## config.mk

```make
export PLATFORM = ihp-sg13g2
export DESIGN_NAME = exp_series_engine
export DESIGN_NICKNAME = d
export VERILOG_FILES = /design/src/rtl/exp_pkg.sv /design/src/rtl/exp_term_unit.sv /design/src/rtl/exp_series_engine.sv
export SDC_FILE = /design/constraint.sdc
export NUM_CORES = 1
export LEC_CHECK = 0
export BUFFER_PORTS_ARGS = -buffer_cell sg13g2_buf_2
export CAP_MARGIN = 5
export CORE_MARGIN = 24
export CORE_UTILIZATION = 45
export CTS_CLUSTER_SIZE = 6
export DETAILED_ROUTE_END_ITERATION = 10
export SLEW_MARGIN = 20
export SYNTH_ARGS = -nofsm -noshare
export SYNTH_HDL_FRONTEND = slang
export SYNTH_HIERARCHICAL = 1
export SYNTH_SLANG_ARGS = --single-unit
```

## constraint.sdc

```tcl
create_clock -name clk -period 4.3 [get_ports clk]
set_input_delay 0.86 -clock clk [delete_from_list [all_inputs] [get_ports clk]]
set_output_delay 0.86 -clock clk [all_outputs]
set_load 0.01 [all_outputs]
```

## src/rtl/exp_pkg.sv

```systemverilog
// rtl/exp_pkg.sv - shared state encoding and fixed-point widths for the e^x series engine
package exp_pkg;

  typedef enum logic [1:0] {
    IDLE = 2'd0,
    CALC = 2'd1,
    DONE = 2'd2
  } state_t;

  // 1.0 in Q1.15, the starting power x^0
  localparam logic [15:0] ONE_Q15 = 16'h8000;
  localparam int P_W    = 16;
  localparam int ACC_W  = 19;
  localparam int TERM_W = 17;

endpackage

```

## src/rtl/exp_term_unit.sv

```systemverilog
// rtl/exp_term_unit.sv - one series step: next power of x and the weighted term (EXP_ROUND_EN selects rounding)
module exp_term_unit
  import exp_pkg::*;
#(
  parameter int DATA_W = 8
) (
  input  logic [P_W-1:0]    p,
  input  logic [7:0]        x,
  input  logic [DATA_W-1:0] coef,
  output logic [P_W-1:0]    p_next,
  output logic [TERM_W-1:0] term
);

  localparam int PX_W = P_W + 8;
  localparam int PC_W = P_W + DATA_W;

`ifdef EXP_ROUND_EN
  // half an LSB of each result, added before the shift
  localparam logic [PX_W-1:0] P_RND = PX_W'(1) << 7;
  localparam logic [PC_W-1:0] T_RND = PC_W'(1) << (DATA_W - 2);
`else
  localparam logic [PX_W-1:0] P_RND = '0;
  localparam logic [PC_W-1:0] T_RND = '0;
`endif

  logic [PX_W-1:0] px;
  logic [PC_W-1:0] pc;

  assign px = PX_W'(p) * PX_W'(x) + P_RND;
  assign pc = PC_W'(p) * PC_W'(coef) + T_RND;

  // Q1.15 * Q0.8 -> drop 8 fraction bits; Q1.15 * Q1.7 -> drop 7
  assign p_next = px[PX_W-1:8];
  assign term   = pc[PC_W-1:DATA_W-1];

endmodule

```

## src/rtl/exp_series_engine.sv

```systemverilog
// rtl/exp_series_engine.sv - sequential Taylor evaluator for e^x driving a coefficient LUT (optional EXP_ROUND_EN)
module exp_series_engine
  import exp_pkg::*;
#(
  parameter int N_TERMS = 8,
  parameter int ADDR_W  = 3,
  parameter int DATA_W  = 8
) (
  input  logic              clk,
  input  logic              rst,
  input  logic              start,
  input  logic [7:0]        x_in,
  output logic [ADDR_W-1:0] lut_addr,
  input  logic [DATA_W-1:0] lut_data,
  output logic              busy,
  output logic              done,
  output logic [ACC_W-1:0]  result
);

  localparam logic [ADDR_W-1:0] LAST_I = ADDR_W'(N_TERMS - 1);

  state_t             state, state_next;
  logic [7:0]         x_q;
  logic [P_W-1:0]     p_q;
  logic [P_W-1:0]     p_next;
  logic [TERM_W-1:0]  term;
  logic [ACC_W-1:0]   acc_q;
  logic [ACC_W-1:0]   acc_next;
  logic [ADDR_W-1:0]  i_q;
  logic               last_term;

  exp_term_unit #(
    .DATA_W(DATA_W)
  ) u_term (
    .p      (p_q),
    .x      (x_q),
    .coef   (lut_data),
    .p_next (p_next),
    .term   (term)
  );

  assign last_term = (i_q == LAST_I);
  assign acc_next  = acc_q + ACC_W'(term);

  always_ff @(posedge clk) begin
    if (rst) begin
      state <= IDLE;
    end else begin
      state <= state_next;
    end
  end

  always_comb begin
    state_next = state;
    busy       = 1'b0;
    done       = 1'b0;
    lut_addr   = '0;
    case (state)
      IDLE: begin
        if (start) begin
          state_next = CALC;
        end
      end
      CALC: begin
        busy     = 1'b1;
        lut_addr = i_q;
        if (last_term) begin
          state_next = DONE;
        end
      end
      DONE: begin
        done       = 1'b1;
        state_next = IDLE;
      end
      default: begin
        state_next = IDLE;
      end
    endcase
  end

  always_ff @(posedge clk) begin
    if (rst) begin
      x_q    <= '0;
      p_q    <= '0;
      acc_q  <= '0;
      i_q    <= '0;
      result <= '0;
    end else begin
      case (state)
        IDLE: begin
          if (start) begin
            x_q   <= x_in;
            p_q   <= ONE_Q15;
            acc_q <= '0;
            i_q   <= '0;
          end
        end
        CALC: begin
          acc_q <= acc_next;
          p_q   <= p_next;
          i_q   <= last_term ? '0 : i_q + ADDR_W'(1);
          // capture the final sum on the edge that enters DONE
          if (last_term) begin
            result <= acc_next;
          end
        end
        default: begin
        end
      endcase
    end
  end

endmodule
```

==> impl_summary.txt, run 1 <==
----------------------------------------------------
[Route]
  DRC Markers ... 0
  Initial drt markers ... 874
  Wire per inst ... 19.88 um
  Number of vias per cell after detailed routing ... 5.746
  Residual antenna-violating net count after detailed routing ... 0
  Number of detailed-routing iterations run before antenna repair ... 5
  Post-detailed-routing wire length ... 54840 um
  Vias after detailed routing ... 15850

[GRT]
  Combined global-route utilization of all metal layers ... 8.840%
  Maximum number of pins on one net before global-route repair ... 17
  Number of global-route vias before repair ... 15330
  Total congestion overflow after global routing ... 0
  Initial antenna violation count ... 0
  First-pass GRT wire length ... 90120 um

[Placed design]
  Detail Placement HPWL ... 45040 um
  Area of placed instances ... 27760 um^2
  Global placer's final weighted congestion ... 0.4941
  # port buffers ... 42
  Number of placed instances with taps included ... 2661
  Worst slack after detailed placement ... -0.5842 ns

[Logic synthesis]
  Register bit count reported by yosys ... 67
  Unique cell type count in the Yosys netlist ... 42
  Post-synthesis instance area ... 25180 um^2
  Yosys warns ... 4
  Most frequently used flop master after synthesis ... sg13g2_dfrbpq_1
  Portion of synthesized cell area occupied by the leading cell type ... 16.66%
  Syn_area_per_cell ... 11.22 um^2
  Cell type with the highest aggregate area in the netlist ... sg13g2_xnor2_1
  Instance count of the mapped netlist ... 2243
  Main area contributors after synthesis ... sg13g2_xnor2_1 (17%), sg13g2_dfrbpq_1 (13%), sg13g2_nand2_1 (12%), sg13g2_o21ai_1 (7.5%), sg13g2_xor2_1 (6.3%)
  Post-synthesis sequential area ratio ... 13.04%

[Layout]
  Area Overhead vs Synth ... 16.91%
  Share of post-route cells with drive strength above 1 ... 6.959%
  Count of nets after finishing ... 2767
  Most frequent cells in the layout ... sg13g2_buf_1 (505), sg13g2_nand2_1 (395), sg13g2_xnor2_1 (289)
  Post-route design area ... 29430 um^2
  Most common cell after layout, fill and taps aside ... sg13g2_buf_1
  Filler-free cell count of the finished design ... 2759
  Antenna fix cells ... 0

[Worst hold path]
  HP Class ... reg -> reg
  Worst hold path startpoint ... result[9]
  Worst hold path endpoint ... result[9]
  Hold path cells ... 2

[Power and ir drop]
  Leakage ... 1676 nW
  IR drop worst, VDD ... 2.854 mV
  Power per standard cell area ... 65.62 nW/um^2

[Status]
  Status ... complete, but fails checks
  Violated checks ... fanout limit, setup timing

[Die]
  # rows ... 61
  Effective utilization at floorplan ... 46.23%
  Die H ... 284.5 um
  Core Region ... 54450 um^2
  I/O pin count ... 43
  Number of well taps ... 0
  DIE AREA ... 80960 um^2
  Die span in x ... 284.5 um

[Clock network]
  CTS tree ... built
  Root buffer selected by CTS ... sg13g2_buf_8
  Clock-pin slew on the worst setup and hold paths ... 0.03 ns
  Worst-Skew Late Latency ... 0.31 ns
  TritonCTS sink count ... 67
  CTS H-tree lvls ... 4
  Buffer levels on the longest clock path ... 2
  TritonCTS buffer count ... 17

[Timing]
  Clock period minus worst slack ... 4.580 ns
  Worst slew margin ... 84.20%
  Worst slew pin tran ... 0.3963 ns
  Setup total negative slack ... -3.169 ns
  Hold Vio Cnt, Final ... 0
  Final Slew Violations ... 0
  Number of max-fanout violations in the final report ... 1
  Final critical-path share of the clock period ... 106.5%
  Final clock skew ... 0.01844 ns
  Crit path setup slack, layout ... -0.2800 ns
  RSZ-0062 raised after global routing ... true
  Post-route worst hold slack ... 0.2863 ns
  Peak clock frequency supported by timing ... 218.3 MHz
  Final count of negative-setup-slack endpoints ... 20

[Setup path]
  Critical Path RT ... 4.46 ns
  Data arrival at the endpoint of the critical path ... 4.74 ns
  Destination of the worst register-to-register timing path ... acc_q[18]
  Path depth of the worst reg2reg path ... 36
  Slowest Stage Delay on Critical Path ... 0.23 ns
  Start-to-end type of the worst setup path ... in -> reg
  Crit Reg-Reg Startpoint ... p_q[2]
  Cell seen most often among critical-path stages ... sg13g2_buf_1
  Flop-to-flop setup slack ... -0.11 ns
  Critical Path Fanout Max ... 3
  CP Launch Type ... input port
  Worst-path cell with the longest stage delay ... sg13g2_or4_1
  Crit path capture type ... register

[Flow run]
  Max cap viols ... 0

----------------------------------------------------
-- layout make-up --
cell class,count,area [um^2]
clock buffers,17,749.3
multi-input cells,1926,19680
repair buffers,610,4846
fillers,3358,25020
inverters,59,323.0
flip-flops and latches,67,3282
clock inverters,13,70.76
tie cells,67,486.3
-- sequential cells by signal (all words and copies together) (netlist names) --
signal,cells
acc_q,19
state,2
result,19
i_q,3
p_q,16
x_q,8
-- synth_stat cells (5+ instances only) --
library cell       n
sg13g2_xnor2_1   289
sg13g2_nor3_1     36
sg13g2_or3_1       9
sg13g2_or4_1       6
sg13g2_and3_1     12
sg13g2_buf_1      99
sg13g2_xor2_1    110
sg13g2_nand2_1   407
sg13g2_and2_1     74
sg13g2_nor2b_1    34
sg13g2_nand2_2     9
sg13g2_nor2_1    186
sg13g2_buf_2      49
sg13g2_a22oi_1    56
sg13g2_buf_4      17
sg13g2_o21ai_1   209
sg13g2_nand3b_1   11
sg13g2_a21o_1     44
sg13g2_buf_16      5
sg13g2_nand4_1    31
sg13g2_nand3_1    67
sg13g2_nor4_1      5
sg13g2_a221oi_1   29
sg13g2_a21oi_1   149
sg13g2_dfrbpq_1   67
sg13g2_buf_8      20
sg13g2_nand2b_1   50
sg13g2_or2_1      74
sg13g2_mux2_1     11
sg13g2_inv_1      58
-- power breakdown --
part	switching, mW	internal (mW)
registers	0.0129	0.856
logic	0.152	0.0998
clock network	0.243	0.566
-- metal layers --
| layer | global-route usage [%] | share of wire, % | wire length [um] |
|---|---|---|---|
| Metal5 | 0 | 0.022 | 12 |
| Metal4 | 0.2219 | 4.0 | 2208 |
| Metal2 | 21.63 | 52 | 28690 |
| Metal3 | 14.26 | 44 | 23930 |
-- kinds of logic (layout without fill, tap and decap cells) --
family | after synthesis | count (layout) | synth area share, %
simple gates | 1024 | 1024 | 33.87
other cells | 1 | 67 | 0.02883
compound gates | 490 | 490 | 19.38
buf+inv | 249 | 699 | 9.658
flops | 67 | 67 | 13.04
mux | 13 | 13 | 1.023
xor+xnor | 399 | 399 | 23.01
-- worst max-delay path: cells and delay by family --
family                    cells  cell delay (ns)
buffers and inverters        14             1.12
xor gates and xnor gates      5             0.83
AOI/OAI and AO/OA             6             0.87
and+or+nand+nor              11             1.06
-- metrics by stage --
stage / power, mW / utilization, %
2_1_floorplan: 1.045 / -
3_3_place_gp: 1.106 / 50.96
3_5_place_dp: 1.111 / 50.98
4_1_cts: 1.938 / 53.57
5_1_grt: 2.005 / 54.05
6_report: 1.931 / 54.05
-- worst max-delay path by stage --
stage,start,to,slack (ns),cells after the start
after global routing,lut_data[3],result[16],-0.54,34
final,lut_data[3],acc_q[18],-0.28,36
after floorplan,lut_data[3],acc_q[18],-0.19,30
after global placement,lut_data[2],result[18],-0.43,29
after CTS,lut_data[2],acc_q[18],-0.09,30
after detailed placement,lut_data[4],acc_q[18],-0.58,30
-- timing repair --
item / 4_1_cts / 5_1_grt
hold buffers: 0 / 0
setup endpoints to repair: 20 / 32
resized for setup: 34 / 35
pin swaps: 76 / 95
setup buffers: 58 / 24
Power figures use the tool's default switching activity.
==> inputs of run 2 (changes only) <==
- clock period: 4.3 -> 5.2 ns (I/O delays scaled with it)
==> impl_summary.txt, run 2 (synthesized netlist as in run 1, its figures left out) <==
----------------------------------------------------
[Status]
  Status ... complete, but fails checks
  Violated checks ... fanout limit

[Timing]
  Crit path setup slack, layout ... 0.2804 ns
  Worst slew margin ... 84.23%
  Clock period minus worst slack ... 4.920 ns
  Post-route worst hold slack ... 0.2888 ns
  Final count of negative-setup-slack endpoints ... 0
  Setup total negative slack ... 0 ns
  Worst slew pin tran ... 0.3955 ns
  Final Slew Violations ... 0
  Final clock skew ... 0.01448 ns
  Peak clock frequency supported by timing ... 203.3 MHz
  Number of max-fanout violations in the final report ... 1
  Hold Vio Cnt, Final ... 0
  Final critical-path share of the clock period ... 94.61%

[Setup path]
  Path depth of the worst reg2reg path ... 33
  Crit path capture type ... register
  Data arrival at the endpoint of the critical path ... 5.08 ns
  Cell class contributing the biggest share of worst-path delay ... compound AO/OA/AOI/OAI gates
  Slowest Stage Delay on Critical Path ... 0.23 ns
  Crit Reg-Reg Startpoint ... p_q[1]
  Sum of buffers and inverters on the critical path ... 6
  Flop-to-flop setup slack ... 0.64 ns
  Destination of the worst register-to-register timing path ... acc_q[18]
  Start-to-end type of the worst setup path ... in -> reg
  Critical Path Fanout Max ... 6
  CP Launch Type ... input port
  Cell seen most often among critical-path stages ... sg13g2_o21ai_1
  Worst-path cell with the longest stage delay ... sg13g2_and4_2
  Critical Path RT ... 5.36 ns

[Die]
  Core Region ... 54450 um^2
  Effective utilization at floorplan ... 46.23%
  Die H ... 284.5 um
  Number of well taps ... 0
  I/O pin count ... 43
  Die span in x ... 284.5 um
  DIE AREA ... 80960 um^2
  # rows ... 61

[Route]
  Wire per inst ... 20.79 um
  DRC Markers ... 0
  Residual antenna-violating net count after detailed routing ... 0
  Post-detailed-routing wire length ... 49690 um
  Number of vias per cell after detailed routing ... 6.003
  Number of detailed-routing iterations run before antenna repair ... 4
  Initial drt markers ... 810
  Vias after detailed routing ... 14350

[Layout]
  Most frequent cells in the layout ... sg13g2_nand2_1 (404), sg13g2_xnor2_1 (289), sg13g2_o21ai_1 (209)
  Filler-free cell count of the finished design ... 2390
  Final design utilization ... 48.37%
  Antenna fix cells ... 0
  Area Overhead vs Synth ... 4.612%
  FILL cells ... 3389
  Top Registers ... acc_q: 19 flops, result: 19 flops, p_q: 16 flops
  Count of nets after finishing ... 2398
  Most common cell after layout, fill and taps aside ... sg13g2_nand2_1
  Share of post-route cells with drive strength above 1 ... 4.812%
  Post-route design area ... 26340 um^2

[Placed design]
  Number of placed instances with taps included ... 2337
  Area of placed instances ... 25250 um^2
  Detail Placement HPWL ... 41320 um
  # port buffers ... 42
  Worst slack after detailed placement ... -0.07858 ns
  Global placer's final weighted congestion ... 0.4892

[GRT]
  First-pass GRT wire length ... 80590 um
  Number of global-route vias before repair ... 13760
  Total congestion overflow after global routing ... 0
  Maximum number of pins on one net before global-route repair ... 17
  Initial antenna violation count ... 0
  Combined global-route utilization of all metal layers ... 7.904%

[Flow run]
  Max cap viols ... 0

[Clock network]
  Worst-Skew Late Latency ... 0.30 ns
  Buffer levels on the longest clock path ... 2
  CTS H-tree lvls ... 4
  Root buffer selected by CTS ... sg13g2_buf_8
  CTS tree ... built
  Clock-pin slew on the worst setup and hold paths ... 0.03 ns
  TritonCTS buffer count ... 17
  TritonCTS sink count ... 67

[Worst hold path]
  HP Class ... reg -> reg
  Worst hold path endpoint ... result[14]
  Worst hold path startpoint ... result[14]
  Hold path cells ... 2

[Power and ir drop]
  Overall Power ... 1.562 mW
  IR drop worst, VDD ... 2.666 mV
  Leakage ... 1858 nW
  Power per standard cell area ... 59.32 nW/um^2

----------------------------------------------------
==> run 2: worst max path at each step <==
stage | start | to | slack (ns) | cells past startpoint
2_1_floorplan | lut_data[2] | acc_q[18] | 0.37 | 30
3_3_place_gp | lut_data[4] | acc_q[18] | 0.05 | 31
3_5_place_dp | lut_data[4] | acc_q[18] | -0.08 | 31
4_1_cts | lut_data[4] | acc_q[18] | 0.24 | 30
5_1_grt | lut_data[4] | acc_q[18] | -0.08 | 32
6_report | lut_data[3] | acc_q[18] | 0.28 | 33
==> run 2: power by group <==
group / internal (mW) / total, mW / switching, mW
logic: 0.0627 / 0.180 / 0.117
clock network: 0.467 / 0.664 / 0.195
registers: 0.708 / 0.718 / 0.00994
total: 1.24 / 1.56 / 0.322
==> run 2: metal layers <==
layer	GRT usage [%]	routed length, um	vias to the layer above
Metal5	0	0	-
Metal4	0	1532	0
Metal3	13.07	22040	339
Metal2	19.13	26120	6352
Metal1	-	-	7655
==> run 2: cell type report <==
type,count,area (um^2),area share (%)
clock inverter,13,70.76,0.2687
clock buffer,17,749.3,2.845
tie,67,486.3,1.846
inverter,59,323.0,1.226
multi-input combinational,1926,19500,74.06
timing repair buffer,241,1921,7.295
sequential,67,3282,12.46
==> run 2: worst reg2reg max path, delay by kind of cell (launching register included) <==
family	cells	stage delay [ns]
compound gates	11	1.45
simple gates	9	1.11
buf+inv	8	0.93
xor+xnor	5	0.73
flops	1	0.21
==> run 2: timing repair <==
| item | in CTS | in global routing |
|---|---|---|
| hold buffers | 0 | 0 |
| setup endpoints to repair | 0 | 11 |
| gates resized for setup | 0 | 18 |
| setup buffers | 0 | 23 |
